==> src/rtl/drive_cmd_arbiter_if.sv <==
// -----------------------------------------------------------------------------
// drive_cmd_arbiter_if
//   Valid/ready command channel between the drive command arbiter and the
//   UART/JSON command sender.
//
//   Signals:
//     cmd_out   [2:0]  command code presented to the sender
//     cmd_valid        cmd_out is valid
//     cmd_ready        sender accepts cmd_out this cycle
//
//   Modports:
//     master  arbiter side  (drives cmd_out/cmd_valid, samples cmd_ready)
//     slave   sender side   (samples cmd_out/cmd_valid, drives cmd_ready)
// -----------------------------------------------------------------------------
interface drive_cmd_arbiter_if;
  logic [2:0] cmd_out;
  logic       cmd_valid;
  logic       cmd_ready;

  modport master (output cmd_out, output cmd_valid, input cmd_ready);
  modport slave  (input cmd_out, input cmd_valid, output cmd_ready);
endinterface

==> src/rtl/drive_cmd_arbiter.sv <==
// -----------------------------------------------------------------------------
// drive_cmd_arbiter
//   Chooses between the IR command decoder (manual mode) and the autonomous
//   navigation source (auto mode), keeps a single latest-wins pending command
//   and issues it to the command sender over a valid/ready handshake, with a
//   forced idle gap after every accepted command. Inserts safety STOPs on a
//   mode toggle and on a manual-mode inactivity timeout, and keeps a
//   saturating speed level driven by accepted FAST/SLOW commands.
//
//   Parameters:
//     MIN_GAP    idle cycles forced after each accepted command (0 = none)
//     TIMEOUT    manual-mode cycles without an IR command before a STOP
//     SPEED_W    width of speed_level
//     MAX_SPEED  saturation ceiling of speed_level (< 2**SPEED_W)
//
//   Ports:
//     clk, rst_n        clock, synchronous active-low reset
//     ir_cmd[2:0]       IR command code (STOP=0 LEFT=1 RIGHT=2 FAST=3 SLOW=4)
//     ir_cmd_valid      one-cycle strobe qualifying ir_cmd
//     ir_toggle         one-cycle strobe, flips manual/auto mode
//     auto_cmd[2:0]     autonomous command code, same encoding
//     auto_cmd_valid    one-cycle strobe qualifying auto_cmd
//     estop             level emergency stop (only with DRIVE_ARB_ESTOP_EN)
//     cmd_bus           valid/ready command channel (master side)
//     speed_level       current speed setting
//     mode_auto         0 = manual, 1 = auto
//     busy              FSM not idle, or a command is pending
//
//   Build option:
//     DRIVE_ARB_ESTOP_EN  adds the estop input; while high, pending is forced
//                         to STOP, source strobes and toggles are ignored and
//                         speed_level is held at 0.
// -----------------------------------------------------------------------------
module drive_cmd_arbiter #(
  parameter int MIN_GAP   = 4,
  parameter int TIMEOUT   = 50_000_000,
  parameter int SPEED_W   = 3,
  parameter int MAX_SPEED = 7
) (
  input  logic                   clk,
  input  logic                   rst_n,
  input  logic [2:0]             ir_cmd,
  input  logic                   ir_cmd_valid,
  input  logic                   ir_toggle,
  input  logic [2:0]             auto_cmd,
  input  logic                   auto_cmd_valid,
`ifdef DRIVE_ARB_ESTOP_EN
  input  logic                   estop,
`endif
  drive_cmd_arbiter_if.master    cmd_bus,
  output logic [SPEED_W-1:0]     speed_level,
  output logic                   mode_auto,
  output logic                   busy
);

  localparam logic [2:0] CMD_STOP = 3'd0;
  localparam logic [2:0] CMD_FAST = 3'd3;
  localparam logic [2:0] CMD_SLOW = 3'd4;

  localparam int                 WD_W      = $clog2(TIMEOUT + 1);
  localparam logic [WD_W-1:0]    WD_FIRE   = WD_W'(TIMEOUT - 1);
  localparam logic [WD_W-1:0]    WD_SAT    = WD_W'(TIMEOUT);
  localparam int                 GAP_W     = (MIN_GAP > 1) ? $clog2(MIN_GAP) : 1;
  localparam logic [GAP_W-1:0]   GAP_LAST  = GAP_W'((MIN_GAP > 0) ? MIN_GAP - 1 : 0);
  localparam logic [SPEED_W-1:0] SPEED_MAX = SPEED_W'(MAX_SPEED);

  typedef enum logic [1:0] {
    S_IDLE,
    S_ISSUE,
    S_HOLDOFF
  } state_t;

  state_t            state, state_nxt;
  logic [GAP_W-1:0]  gap_cnt, gap_nxt;
  logic [WD_W-1:0]   wd_cnt;
  logic [2:0]        cmd_q;
  logic [2:0]        last_cmd;
  logic [2:0]        pend_cmd;
  logic              pend_valid;

  logic              estop_act;
  logic              sel_strobe;
  logic [2:0]        sel_cmd;
  logic              wd_fire;
  logic              wd_clr;
  logic              pend_wr;
  logic [2:0]        pend_wr_cmd;
  logic              load;
  logic              accept;

`ifdef DRIVE_ARB_ESTOP_EN
  assign estop_act = estop;
`else
  assign estop_act = 1'b0;
`endif

  // Unknown codes 5..7 are mapped to STOP so a corrupted code can never
  // become a motion command.
  function automatic logic [2:0] sanitize(input logic [2:0] code);
    return (code > 3'd4) ? CMD_STOP : code;
  endfunction

  assign cmd_bus.cmd_out   = cmd_q;
  assign cmd_bus.cmd_valid = (state == S_ISSUE);
  assign accept            = (state == S_ISSUE) && cmd_bus.cmd_ready;
  assign busy              = (state != S_IDLE) || pend_valid;

  // Only the source matching the current mode is listened to.
  assign sel_strobe = mode_auto ? auto_cmd_valid : ir_cmd_valid;
  assign sel_cmd    = mode_auto ? auto_cmd : ir_cmd;

  // The watchdog STOP is suppressed when the robot is already stopped or about
  // to be; an empty pending register counts as "not STOP".
  assign wd_fire = !mode_auto && (wd_cnt == WD_FIRE) && (last_cmd != CMD_STOP)
                   && !(pend_valid && (pend_cmd == CMD_STOP));

  assign wd_clr  = mode_auto || (!estop_act && (ir_cmd_valid || ir_toggle));

  // Pending-register write selection, highest priority first. A toggle in the
  // same cycle as a source strobe wins, so the strobe is dropped.
  always_comb begin
    // NOTE: every combinational output gets a default first so no path can
    // leave it unassigned and infer a latch.
    pend_wr     = 1'b0;
    pend_wr_cmd = CMD_STOP;
    if (estop_act) begin
      pend_wr = 1'b1;
    end else if (ir_toggle) begin
      pend_wr = 1'b1;
    end else if (wd_fire) begin
      pend_wr = 1'b1;
    end else if (sel_strobe) begin
      pend_wr     = 1'b1;
      pend_wr_cmd = sanitize(sel_cmd);
    end
  end

  // Issue FSM: next state, holdoff counter and pending-load decision.
  always_comb begin
    state_nxt = state;
    gap_nxt   = gap_cnt;
    load      = 1'b0;
    unique case (state)
      S_IDLE: begin
        if (pend_valid) begin
          load      = 1'b1;
          state_nxt = S_ISSUE;
        end
      end
      S_ISSUE: begin
        if (cmd_bus.cmd_ready) begin
          state_nxt = (MIN_GAP > 0) ? S_HOLDOFF : S_IDLE;
          gap_nxt   = '0;
        end
      end
      S_HOLDOFF: begin
        if (gap_cnt == GAP_LAST) begin
          state_nxt = S_IDLE;
        end else begin
          gap_nxt = gap_cnt + 1'b1;
        end
      end
      default: state_nxt = S_IDLE;
    endcase
  end

  always_ff @(posedge clk) begin
    // NOTE: sequential state uses non-blocking assignments so every register
    // samples the pre-edge values regardless of statement order.
    if (!rst_n) begin
      state       <= S_IDLE;
      gap_cnt     <= '0;
      wd_cnt      <= '0;
      cmd_q       <= CMD_STOP;
      last_cmd    <= CMD_STOP;
      pend_cmd    <= CMD_STOP;
      pend_valid  <= 1'b0;
      speed_level <= '0;
      mode_auto   <= 1'b0;
    end else begin
      state   <= state_nxt;
      gap_cnt <= gap_nxt;

      if (load) begin
        cmd_q <= pend_cmd;
      end

      // A write in the same cycle as a load lands in the just-emptied
      // register, so a command arriving at that moment is kept.
      if (pend_wr) begin
        pend_valid <= 1'b1;
        pend_cmd   <= pend_wr_cmd;
      end else if (load) begin
        pend_valid <= 1'b0;
      end

      if (ir_toggle && !estop_act) begin
        mode_auto <= !mode_auto;
      end

      if (accept) begin
        last_cmd <= cmd_q;
      end

      if (estop_act) begin
        speed_level <= '0;
      end else if (accept && (cmd_q == CMD_FAST) && (speed_level != SPEED_MAX)) begin
        speed_level <= speed_level + 1'b1;
      end else if (accept && (cmd_q == CMD_SLOW) && (speed_level != '0)) begin
        speed_level <= speed_level - 1'b1;
      end

      // Saturating at TIMEOUT (one past the fire value) gives exactly one
      // STOP per quiet period.
      if (wd_clr) begin
        wd_cnt <= '0;
      end else if (wd_cnt != WD_SAT) begin
        wd_cnt <= wd_cnt + 1'b1;
      end
    end
  end

endmodule

==> src/flat_wrapper.sv <==
// flat-port wrapper written by rule: the top's interface ports become plain ports
module drive_cmd_arbiter_flat 
#(
  parameter int MIN_GAP   = 4,
  parameter int TIMEOUT   = 50_000_000,
  parameter int SPEED_W   = 3,
  parameter int MAX_SPEED = 7
)
  (clk, rst_n, ir_cmd, ir_cmd_valid, ir_toggle, auto_cmd, auto_cmd_valid, speed_level, mode_auto, busy, cmd_bus_cmd_out, cmd_bus_cmd_valid, cmd_bus_cmd_ready);
  drive_cmd_arbiter_if cmd_bus_i ();
  input  logic clk;
  input  logic rst_n;
  input  logic [2:0] ir_cmd;
  input  logic ir_cmd_valid;
  input  logic ir_toggle;
  input  logic [2:0] auto_cmd;
  input  logic auto_cmd_valid;
  output logic [SPEED_W-1:0] speed_level;
  output logic mode_auto;
  output logic busy;
  output wire logic [$bits(cmd_bus_i.cmd_out)-1:0] cmd_bus_cmd_out;
  output wire logic [$bits(cmd_bus_i.cmd_valid)-1:0] cmd_bus_cmd_valid;
  input wire logic [$bits(cmd_bus_i.cmd_ready)-1:0] cmd_bus_cmd_ready;
  assign cmd_bus_cmd_out = cmd_bus_i.cmd_out;
  assign cmd_bus_cmd_valid = cmd_bus_i.cmd_valid;
  assign cmd_bus_i.cmd_ready = cmd_bus_cmd_ready;
  drive_cmd_arbiter #(.MIN_GAP(MIN_GAP), .TIMEOUT(TIMEOUT), .SPEED_W(SPEED_W), .MAX_SPEED(MAX_SPEED)) u_core (.clk(clk), .rst_n(rst_n), .ir_cmd(ir_cmd), .ir_cmd_valid(ir_cmd_valid), .ir_toggle(ir_toggle), .auto_cmd(auto_cmd), .auto_cmd_valid(auto_cmd_valid), .cmd_bus(cmd_bus_i), .speed_level(speed_level), .mode_auto(mode_auto), .busy(busy));
endmodule
==> config.mk <==
export PLATFORM = asap7
export DESIGN_NAME = drive_cmd_arbiter_flat
export DESIGN_NICKNAME = d
export VERILOG_FILES = /design/src/rtl/drive_cmd_arbiter_if.sv /design/src/rtl/drive_cmd_arbiter.sv /design/src/flat_wrapper.sv
export SDC_FILE = /design/constraint.sdc
export NUM_CORES = 1
export LEC_CHECK = 0
export BUFFER_PORTS_ARGS = -buffer_cell BUFx2_ASAP7_75t_R
export CAP_MARGIN = 20
export CORE_MARGIN = 1
export CORE_UTILIZATION = 60
export CORNER = TC
export DETAILED_ROUTE_END_ITERATION = 10
export GPL_TIMING_DRIVEN = 0
export MAX_ROUTING_LAYER = M5
export PLACE_DENSITY = 0.83
export SLEW_MARGIN = 15
export SYNTH_ARGS = -nofsm -noshare
export SYNTH_HDL_FRONTEND = slang
export SYNTH_SLANG_ARGS = --single-unit
export TNS_END_PERCENT = 100
==> constraint.sdc <==
# times in ps, capacitances in fF
create_clock -name clk -period 540 [get_ports clk]
set_input_delay 54 -clock clk [delete_from_list [all_inputs] [get_ports clk]]
set_output_delay 54 -clock clk [all_outputs]
set_load 2 [all_outputs]
# Yosys cells after proc, flatten, opt, wreduce, memory -nomap -nowiden
# Index checks and enable logic that the tools add are counted.
[word_totals]
register_bits = 44
input_bits = 12
out_inout_bits = 9
word_cells = 74
[classes]
addsub = 4
order_cmp = 1
n_eq_ne = 12
n_mux = 22
bitwise_logic = 1
n_reduce_logical = 25
[ops]
columns = ["operator", "count"]
rows = [
  ["26-bit by 1-bit adder with 26-bit output, second input constant", 1],
  ["26-bit == test, second input constant", 1],
  ["26-bit != test, second input constant", 1],
  ["3-bit 2-to-1 mux", 7],
  ["2-bit 2-to-1 mux", 5],
  ["1-bit logical AND", 9],
  ["1-bit 2-to-1 mux", 8],
  ["2-bit nonzero test", 4],
  ["2-bit by 1-bit != test with 1-bit output, second input constant", 3],
  ["2-bit one-hot mux with 3 select lines", 1],
  ["3-bit AND reduction", 2],
  ["3-bit nonzero test", 2],
  ["2-bit == test, second input constant", 2],
  ["2-bit one-hot mux with 2 select lines", 1],
  ["3-bit by 1-bit adder with 3-bit output, second input constant", 1],
  ["3-bit by 2-bit == test with 1-bit output, second input constant", 1],
  ["3-bit == test, second input constant", 1],
  ["3-bit greater-than comparator, second input constant", 1],
  ["3-bit zero test", 1],
  ["1-bit logical OR", 3],
  ["3-bit != test, second input constant", 1],
  ["3-bit by 1-bit subtractor with 3-bit output, second input constant", 1],
  ["2-bit by 1-bit adder with 2-bit output, second input constant", 1],
  ["2-bit by 1-bit == test with 1-bit output, second input constant", 1],
  ["other kinds (5)", 6],
]

# Longest topological paths before layout
# Gate-level depths: netlist of run 1.
[depth]
ltp_word = 7
mapped_depth = 6
mapped_depth_nobuf = 5

# Worst setup path after synthesis of run 1
# Ideal clock, no wire load.
[synth_path]
path_kind = "register to register"
from = "register u_core.wd_cnt[21]"
to = "register u_core.pend_cmd[0]"
setup_ps = 6.8
arrival_ps = 275.7
required_time_ps = 533.2
slack_ps = 257.5
path_stages_with_launch = 6
n_path_buf = 0
period_less_slack_ps = 282.5
cell_sequence = "DFFHQNx1 OR3x1 OR4x1 OR5x1 OR4x1 OA211x2"
[synth_via]
elab_chain_len = 6
word_cells_on_any_way = 8
classes_between = "1 x eq/ne; 4 x mux; 3 x reduce/logical"
[synth_rtl]
columns = ["item", "line", "source"]
rows = [
  ["from (decl)", "drive_cmd_arbiter.sv:75", "logic [WD_W-1:0] wd_cnt;"],
  ["from (signal assigned)", "drive_cmd_arbiter.sv:218", "wd_cnt <= wd_cnt + 1'b1;"],
  ["26-bit == test *", "drive_cmd_arbiter.sv:114", "assign wd_fire = !mode_auto && (wd_cnt == WD_FIRE) && (last_cmd != CMD_STOP)"],
  ["1-bit logical AND * (2 in a row)", "drive_cmd_arbiter.sv:114", ""],
  ["1-bit logical AND *", "drive_cmd_arbiter.sv:115", "&& !(pend_valid && (pend_cmd == CMD_STOP));"],
  ["3-bit 2-to-1 mux / 1-bit 2-to-1 mux (equally long branches)", "drive_cmd_arbiter.sv:130", "end else if (wd_fire) begin"],
  ["3-bit 2-to-1 mux / 1-bit 2-to-1 mux (equally long branches)", "drive_cmd_arbiter.sv:128", "end else if (ir_toggle) begin"],
  ["to (signal assigned)", "drive_cmd_arbiter.sv:192", "pend_cmd <= pend_wr_cmd;"],
  ["to (decl)", "drive_cmd_arbiter.sv:78", "logic [2:0] pend_cmd;"],
]
# Mark *: on every way between the ends. The rest lies on a longest branch, timed or not.
# A chain may end at the register's enable or synchronous reset.

# Final worst setup path of run 1
[layout_path]
from = "register u_core.wd_cnt[21]"
to = "register u_core.pend_cmd[1]"
# The elaborated chain is that of the path after synthesis.

==> results of run 1 <==
## power by group
group | internal [mW] | switching (mW)
sequential | 0.0989 | 0.00191
clock | 0.0282 | 0.0307
combinational | 0.0100 | 0.0106
total | 0.137 | 0.0432
## placed cells by master, fill, tap and decap left out
| master | n |
|---|---|
| DFFHQNx1 | 44 |
| BUFx2 | 32 |
| INVx1 | 29 |
| OR3x1 | 28 |
| AND3x1 | 22 |
| NAND2x1 | 22 |
| OA211x2 | 13 |
| AND2x2 | 12 |
| OR4x1 | 12 |
| OR2x2 | 9 |
| AO21x1 | 9 |
| AOI21x1 | 8 |
| AND4x1 | 7 |
| OAI21x1 | 7 |
| OA21x2 | 6 |
| XOR2x2 | 3 |
| OR5x1 | 3 |
| BUFx10 | 2 |
| OR4x2 | 1 |
| OR2x4 | 1 |
| NOR2x1 | 1 |
| AO22x1 | 1 |
| XNOR2x2 | 1 |
| BUFx4f | 1 |
## cell usage after synthesis
master and instances:
OA21x2 6, AOI21x1 8, DFFHQNx1 44, AND3x1 22, XNOR2x2 1, AND4x1 7, AND2x2 12, AO21x1 9
OR4x1 12, BUFx2 7, NOR2x1 1, OR2x2 9, AO22x1 1, NAND2x1 22, OAI21x1 7, OR2x4 1
OR3x1 28, OR4x2 1, OR5x1 3, INVx1 29, OA211x2 13, XOR2x2 3
## worst max-delay path, stage by stage, from the launching register on
cell and delay (ps):
DFFHQNx1 79, OR3x1 41, OR4x1 39, OR5x1 51, OR4x1 50, OA211x2 44
## kinds of logic after synthesis
| family | Yosys count | share of synthesized area, % |
|---|---|---|
| and+or+nand+nor | 118 | 34.9 |
| DFF | 44 | 41.7 |
| buffers and inverters | 36 | 5.78 |
| xor gates and xnor gates | 4 | 2.08 |
| AOI/OAI and AO/OA | 44 | 15.6 |
## flip-flops by register name, indices dropped and copies added (netlist names)
name and flops:
u_core.wd_cnt 26, u_core.speed_level 3, u_core.pend_cmd 3, u_core.gap_cnt 2
u_core.state 2, u_core.mode_auto 1, u_core.pend_valid 1, u_core.last_cmd 3
u_core.cmd_bus.cmd_out 3
## stage by stage
step | setup WS, ps | std cells | hold WS, ps
2_1_floorplan | 258 | 246 | 54.7
3_3_place_gp | 243 | 318 | 57.1
3_5_place_dp | 242 | 318 | 58.2
4_1_cts | 235 | 326 | 25.8
5_1_grt | 231 | 326 | 24.3
6_report | 234 | 326 | 26.2
## layer usage
metal | vias up | global-route usage, % | routed length [µm]
M1 | 912 | - | -
M2 | 1164 | 17.4 | 211
M3 | 102 | 14.3 | 231
M4 | 17 | 2.78 | 41
M5 | 0 | 2.45 | 13
M6 | 0 | - | 0
M7 | - | - | 0
## layout make-up
cell class / count / share of cell area [%]
Clock buffer: 8 / 2.57
Inverter: 29 / 3.66
Tap cell: 52 / 4.38
Multi-Input combinational cell: 166 / 46.7
Buffer: 7 / 1.47
Sequential cell: 44 / 37.0
Timing Repair Buffer: 20 / 4.21
## path summary, 6_finish.rpt
kind                     start            endpoint  slack (ps)  cells past startpoint
max reg2reg  u_core.wd_cnt[21]  u_core.pend_cmd[1]         234                      5
min reg2reg  u_core.wd_cnt[20]   u_core.wd_cnt[20]          57                      1
min                  ir_toggle  u_core.pend_cmd[2]          26                      3
max          u_core.wd_cnt[21]  u_core.pend_cmd[1]         234                      5
==> run metrics, run 1 <==
Synth cell types 22; routability cong. 0.552; Syn Nets about 260; final hold violations 0; core box area 50.0 µm²; via count 2195; CTS tree built; Setup crit start kind register; setup total negative slack 0 ps; wire per inst 1.52 µm; Worst EP arrival around 360 ps; Final Critical Period 306 ps; worst hold path class in -> reg; worst slew pin tran 61.9 ps; worst vdd ir 1.22 mV; Final Instance Area approximately 35 µm²; Final Max Tran Viols 0; die height 9.16 µm; top cell type's share of synthesized area 41.7%; Final period util 56.7%; Tot GR Track Use 9.84%; CP required roughly 600 ps; H-Tree Depth 2; PwrDens 5200 nW/µm²; Synth Register Bits between 40 and 50; worst-path maximum fanout 5; Final Setup Violations 0; synth top area cells DFFHQNx1 42%, OR3x1 8.0%, AND3x1 6.3%; mean post-synth cell area 0.125 µm²; initial DRC count 75; vias in the first global route around 2100; kind of end point of the critical path register; drt first pass iters 3; die area 84.0 µm²; Design Power around 0.18 mW; fin nets 285; DRT Wirelength 497 µm; RSZ-0062 raised after global routing false; Syn Inst Count 246; Seq. cell area around 13 µm²; ANT nets after route 0; Synth Cell Area 30.8 µm²; outcome finished clean; Setup Crit Path Kind reg -> reg; number of buffers created by CTS 5; placed cell areas 33.8 µm²; Die X between 9 and 10 µm; Sink Count 44; Seq/Total Area, Yosys 41.7%; max frequency between 3000 and 4000 MHz; Layout area overhead 12.5%; IO Port Bufs 20; Avg Vias per Cell 6.73; dpl hpwl 379 µm; area of the multi-input gates 16.2 µm²; clk root buf BUFx2; Clock Path Buffers 2; IO Count 21; leak pwr a little over 30 nW; Initial Util 61.5%; Synth area leader DFFHQNx1; Hold-fix buffers, CTS 0; postcts setup bufs 0; Relative slew margins 80.6%; Finished Core Util 69.3%; grt total ovfl 0; first-pass GRT wire length 848 µm; max cap viols 0; Post-CTS Resized 0; ANT cells 0; yosys warns 1; worst skew pair latency 56 ps; DRC 0; num rows 26; clock transition time at the flip-flop clock pins of the worst setup and hold paths 41 ps; clk_skew 5.89 ps; fill cell count 275; share of cells above drive strength 1 29.6%; pin count of the biggest net entering global routing 14
Power figures use the tool's default switching activity.
==> run 2: changes to the inputs <==
Settings changed: CORE_UTILIZATION 60 to 53, PLACE_DENSITY 0.83 to 0.78.
Clock period 540 ps to 270 ps, I/O delays scaled along.
==> run 2 against run 1 <==
Effect of this change:
- the run now ends with setup timing unresolved
- sequential share of layout area decreased by 2.5 points
- sequential cell count stayed put
- register-to-register slack got worse by 240 ps
- combinational power grew 110%
- routed wire length rose by 8.9%
- clock skew rose by 0.70 ps
- clock power grew 62%
- worst hold slack got worse by 17 ps
- non-clock buffer count rose by 29
- worst setup slack got worse by 240 ps
- sequential power grew 99%
- critical endpoint is now u_core.pend_cmd[0]
- largest cell class unchanged
- largest power group unchanged
==> run metrics, run 2 (synthesis gave the netlist of run 1 again) <==
Worst R2R Setup Slack -7 ps; Sink Count 44; share of cells above drive strength 1 37.6%; setup total negative slack -20.4 ps; ANT cells 0; leak pwr approximately 37 nW; Final Setup Violations 3; Relative slew margins 80.8%; DRC 0; Net Sw Frac 25.6%; Clk pwr share 28.1%; CP peak stage delay 62 ps; outcome finished with violations; commonest non-fill, non-tap cell in the layout DFFHQNx1; dpl hpwl 374 µm; die area 92.6 µm²; CTS tree built; worst slew pin tran 61.3 ps; Design Power around 0.34 mW; Die X 9.62 µm; clk root buf BUFx2; critical path's slowest cell DFFHQNx1; pin count of the biggest net entering global routing 14; Largest Register u_core.wd_cnt; Tot GR Track Use 10.2%; Avg Vias per Cell about 6.5; number of buffers created by CTS 5; grt total ovfl 0; PwrDens slightly above 9000 nW/µm²; critical path endpoint u_core.pend_cmd[0]; worst reg2reg path depth 5; worst reg2reg path endpoint u_core.pend_cmd[0]; drt first pass iters 2; Setup Crit Path Kind reg -> reg; max frequency approximately 3600 MHz; CP required 326 ps; Setup crit start kind register; placed insts 320; vias in the first global route 2144; via count between 2000 and 2500; Final Max Tran Viols 0; Reg power frac 59.3%; CP dominant cell by count OR4x1; area of the multi-input gates 16.2 µm²; dpl ws -24.9 ps; fill cell count ~300; worst skew pair latency 56 ps; Clock Path Buffers 2; IO Count 21; Final period util 103%; clk_skew 6.59 ps; placed cell areas 33.9 µm²; RSZ-0062 raised after global routing true; wire per inst roughly 1.5 µm; internal power 0.252 mW; Initial Util 55.9%; Post-Layout Cell Count 357; worst hold path class in -> reg; core box area 55.1 µm²; Net Sw Power 0.0866 mW; ANT nets after route 0; max cap viols 0; routability cong. 0.563; Worst EP arrival about 330 ps; failing checks setup timing; Final Critical Period 277 ps; fin nets between 300 and 400; commonest non-fill, non-tap cells in the layout 44 x DFFHQNx1, 32 x BUFx2, 29 x INVx1, 28 x BUFx3, 24 x OR3x1; Layout area overhead 20.6%; Largest register FFs 26; final hold violations 0; H-Tree Depth 2; worst setup margin -7.37 ps; worst vdd ir between 2 and 3 mV; die height 9.62 µm; DRT Wirelength around 540 µm; worst-path maximum fanout 4; initial DRC count 40; Logic pwr share around an eighth; worst path cell trace OR4x1 > OR3x1 > OR5x1 > OR4x1 > OA211x2; clock transition time at the flip-flop clock pins of the worst setup and hold paths 41 ps; IO Port Bufs 20; Seq. cell area 12.8 µm²; first-pass GRT wire length 912 µm; crit path from u_core.wd_cnt[14]; num rows 27; kind of end point of the critical path register; Final Instance Area 37.1 µm²; worst r2r src u_core.wd_cnt[14]
-- run 2: repair_timing --
action,CTS,global route
cloned,0,0
endpoints found under the setup margin,16,13
endpoints found under the hold margin,1,0
pin swaps,11,12
hold buffers,1,0
setup buffers,19,9
resized for setup,3,2
-- run 2: cell type report --
cell class	instances	area share, %
Clock inverter	1	0.196
Timing Repair Buffer	49	10.9
Sequential cell	44	34.5
Multi-Input combinational cell	166	43.7
Clock buffer	7	1.61
Inverter	29	3.41
Buffer	7	1.41
Tap cell	54	4.24
-- run 2: worst min path at each step --
stage                                     to  depth (start not counted)              start  slack [ps]
after floorplan           u_core.pend_cmd[2]                          2          ir_toggle          40
after CTS                    u_core.state[0]                          4  cmd_bus_cmd_ready           7
after global routing         u_core.state[0]                          4  cmd_bus_cmd_ready           6
final                        u_core.state[0]                          4  cmd_bus_cmd_ready           9
after global placement     u_core.wd_cnt[20]                          1  u_core.wd_cnt[20]          56
after detailed placement   u_core.wd_cnt[20]                          1  u_core.wd_cnt[20]          57
-- run 2: stage by stage --
stage | utilization, % | hold slack [ps]
2_1_floorplan | - | 39.8
3_3_place_gp | 61.4 | 55.9
3_5_place_dp | 61.4 | 56.6
4_1_cts | 65.9 | 6.89
5_1_grt | 67.4 | 5.72
6_report | 67.4 | 8.84
-- run 2: worst max-delay path: cells and delay by family (launching register included) --
kind / cells / cell delay, ps
and+or+nand+nor: 4 / 174
DFF: 1 / 62
AOI/OAI and AO/OA: 1 / 41
-- run 2: power by group through the flow --
stage	logic (mW)	registers, mW	clock network [mW]
6_report	0.0427	0.201	0.0953
5_1_grt	0.0449	0.201	0.102
4_1_cts	0.0429	0.201	0.0967
3_5_place_dp	0.0414	0.210	0
3_3_place_gp	0.0410	0.210	0
2_1_floorplan	0.0315	0.210	0
-- run 2: routing by layer --
layer | vias up | wire (µm) | global-route usage, % | part of all wire (%)
M1 | 970 | - | - | -
M2 | 1228 | 229 | 18.6 | 42
M3 | 110 | 258 | 14.6 | 48
M4 | 22 | 35 | 1.96 | 6.5
M5 | 0 | 17 | 2.91 | 3.1
M6 | 0 | 0 | - | 0
M7 | - | 0 | - | 0
==> run 3: changes to the inputs <==
Settings changed: CORE_UTILIZATION 53 to 40, PLACE_DENSITY 0.78 to 0.68.
==> run 3 against run 2 <==
Effect of this change:
- critical endpoint unchanged
- the run still ends with setup timing unresolved
- largest power group unchanged
- register-to-register slack worse by 7 ps
- highest routed layer unchanged
- routed wire length is 6.5% lower
- cell area is 1.3% lower
==> run metrics, run 3 (synthesis gave the netlist of run 1 again) <==
Die X 10.8 µm; RSZ-0062 raised after global routing true; grt total ovfl 0; commonest non-fill, non-tap cells in the layout 44 x DFFHQNx1, 33 x BUFx2, 29 x INVx1, 24 x OR3x1; die height 10.8 µm; worst-path maximum fanout 6; Setup Crit Path Kind reg -> reg; worst path bufs/invs 0; CP dominant cell by count OR4x1; Final Critical Period between 200 and 300 ps; critical path's slowest cell DFFHQNx1; Design Power 0.382 mW; worst path cell trace OR4x1 > OR3x1 > OR5x1 > OR4x1 > OA211x2; pin count of the biggest net entering global routing 15; cell class contributing the biggest share of worst-path delay simple AND/OR/NAND/NOR gates; worst vdd ir 2.62 mV; Layout area overhead 19.1%; Tot GR Track Use 7.37%; Final Setup Violations 8; max cap viols 0; DRT Wirelength 506 µm; dpl ws -25.7 ps; PwrDens 10400 nW/µm²; clk root buf BUFx2; kind of end point of the critical path register; routability cong. 0.564; drt first pass iters 4; H-Tree Depth 2; fill cell count 399; IO Count 21; ANT cells 0; commonest non-fill, non-tap cell in the layout DFFHQNx1; initial DRC count just over 50; final hold violations 0; num rows 32; setup total negative slack -56.1 ps; max frequency 3520 MHz; CP required 328 ps; core box area 75.1 µm²; leak pwr 34.6 nW; DRC 0; fin nets 300; Worst EP arrival 342 ps; worst slew pin tran slightly above 60 ps; Fin Hold WS around 6.7 ps; Avg Vias per Cell 6.19; worst skew pair latency ~56 ps; Final Instance Area around 37 µm²; CTS tree built; Final period util 105%; Clock Path Buffers 2; placed cell areas between 30 and 40 µm²; number of buffers created by CTS 5; outcome finished with violations; Largest Register u_core.wd_cnt; Setup crit start kind register; failing checks setup timing; M3 wire len 232 µm; Initial Util 41.0%; Relative slew margins about four fifths; ANT nets after route 0; CP peak stage delay 76 ps; Final Max Tran Viols 0; worst setup margin -14.5 ps; Largest register FFs 26; via count 2184; share of cells above drive strength 1 34.6%; Sink Count 44; wire per inst 1.43 µm; first-pass GRT wire length 853 µm; clk_skew 5.62 ps; vias in the first global route between 2000 and 2500; dpl hpwl 375 µm; uppermost layer routed M5; clock transition time at the flip-flop clock pins of the worst setup and hold paths between 40 and 50 ps; WL M2 232 µm; WL M4 approximately 27 µm; worst hold path class in -> reg; IO Port Bufs 20; die area 116 µm²
run 3: cell types whose count changed in the layout (fill, tap and decap cells not counted), sizes merged:
cell	delta
BUF	-14
run 3: worst paths after layout:
check	end	from	slack [ps]	cells after the start
min	u_core.state[0]	cmd_bus_cmd_ready	7	4
min reg2reg	u_core.wd_cnt[20]	u_core.wd_cnt[20]	57	1
max	u_core.pend_cmd[0]	u_core.wd_cnt[14]	-14	5
max reg2reg	u_core.pend_cmd[0]	u_core.wd_cnt[14]	-14	5
run 3: cell type report:
type / count / area [µm²] / share of cell area, %
plain buffers: 7 / 0.510 / 1.39
flip-flops and latches: 44 / 12.8 / 35.0
inverters: 29 / 1.27 / 3.46
well taps: 64 / 1.87 / 5.09
multi-input cells: 166 / 16.2 / 44.3
repair buffers: 35 / 2.87 / 7.83
clock buffers: 7 / 1.01 / 2.74
clock inverters: 1 / 0.0729 / 0.199
run 3: metal layers:
metal / global-route usage (%) / vias up
M7: - / -
M3: 10.4 / 78
M2: 14.1 / 1149
M5: 1.64 / 0
M6: - / 0
M1: - / 942
M4: 1.47 / 15
run 3: what timing repair did:
item | in CTS | in global routing
hold endpoints to repair | 1 | 0
setup buffers | 7 | 7
endpoints found under the setup margin | 16 | 15
pin swaps | 17 | 8
hold buffers | 1 | 0
gates resized for setup | 2 | 1
run 3: per-stage QoR:
step / utilization (%) / instances
global placement: 45.5 / 330
CTS: 47.9 / 346
global route: 48.8 / 353
detailed placement: 45.5 / 330
finish: 48.8 / 353
floorplan: - / 246
run 3: power by group:
group / switching [mW] / leakage (nW) / internal, mW / total (mW)
Combinational: 0.0220 / 23.4 / 0.0208 / 0.0428
Sequential: 0.00335 / 9.68 / 0.198 / 0.201
Clock: 0.0655 / 1.44 / 0.0726 / 0.138
Total: 0.0908 / 34.6 / 0.291 / 0.382
run 3: worst reg2reg max path: cells and delay by family, from the launching register on:
family,cells,stage delay [ps]
flip-flops,1,76
AO/OA/AOI/OAI,1,44
AND/OR/NAND/NOR,4,167
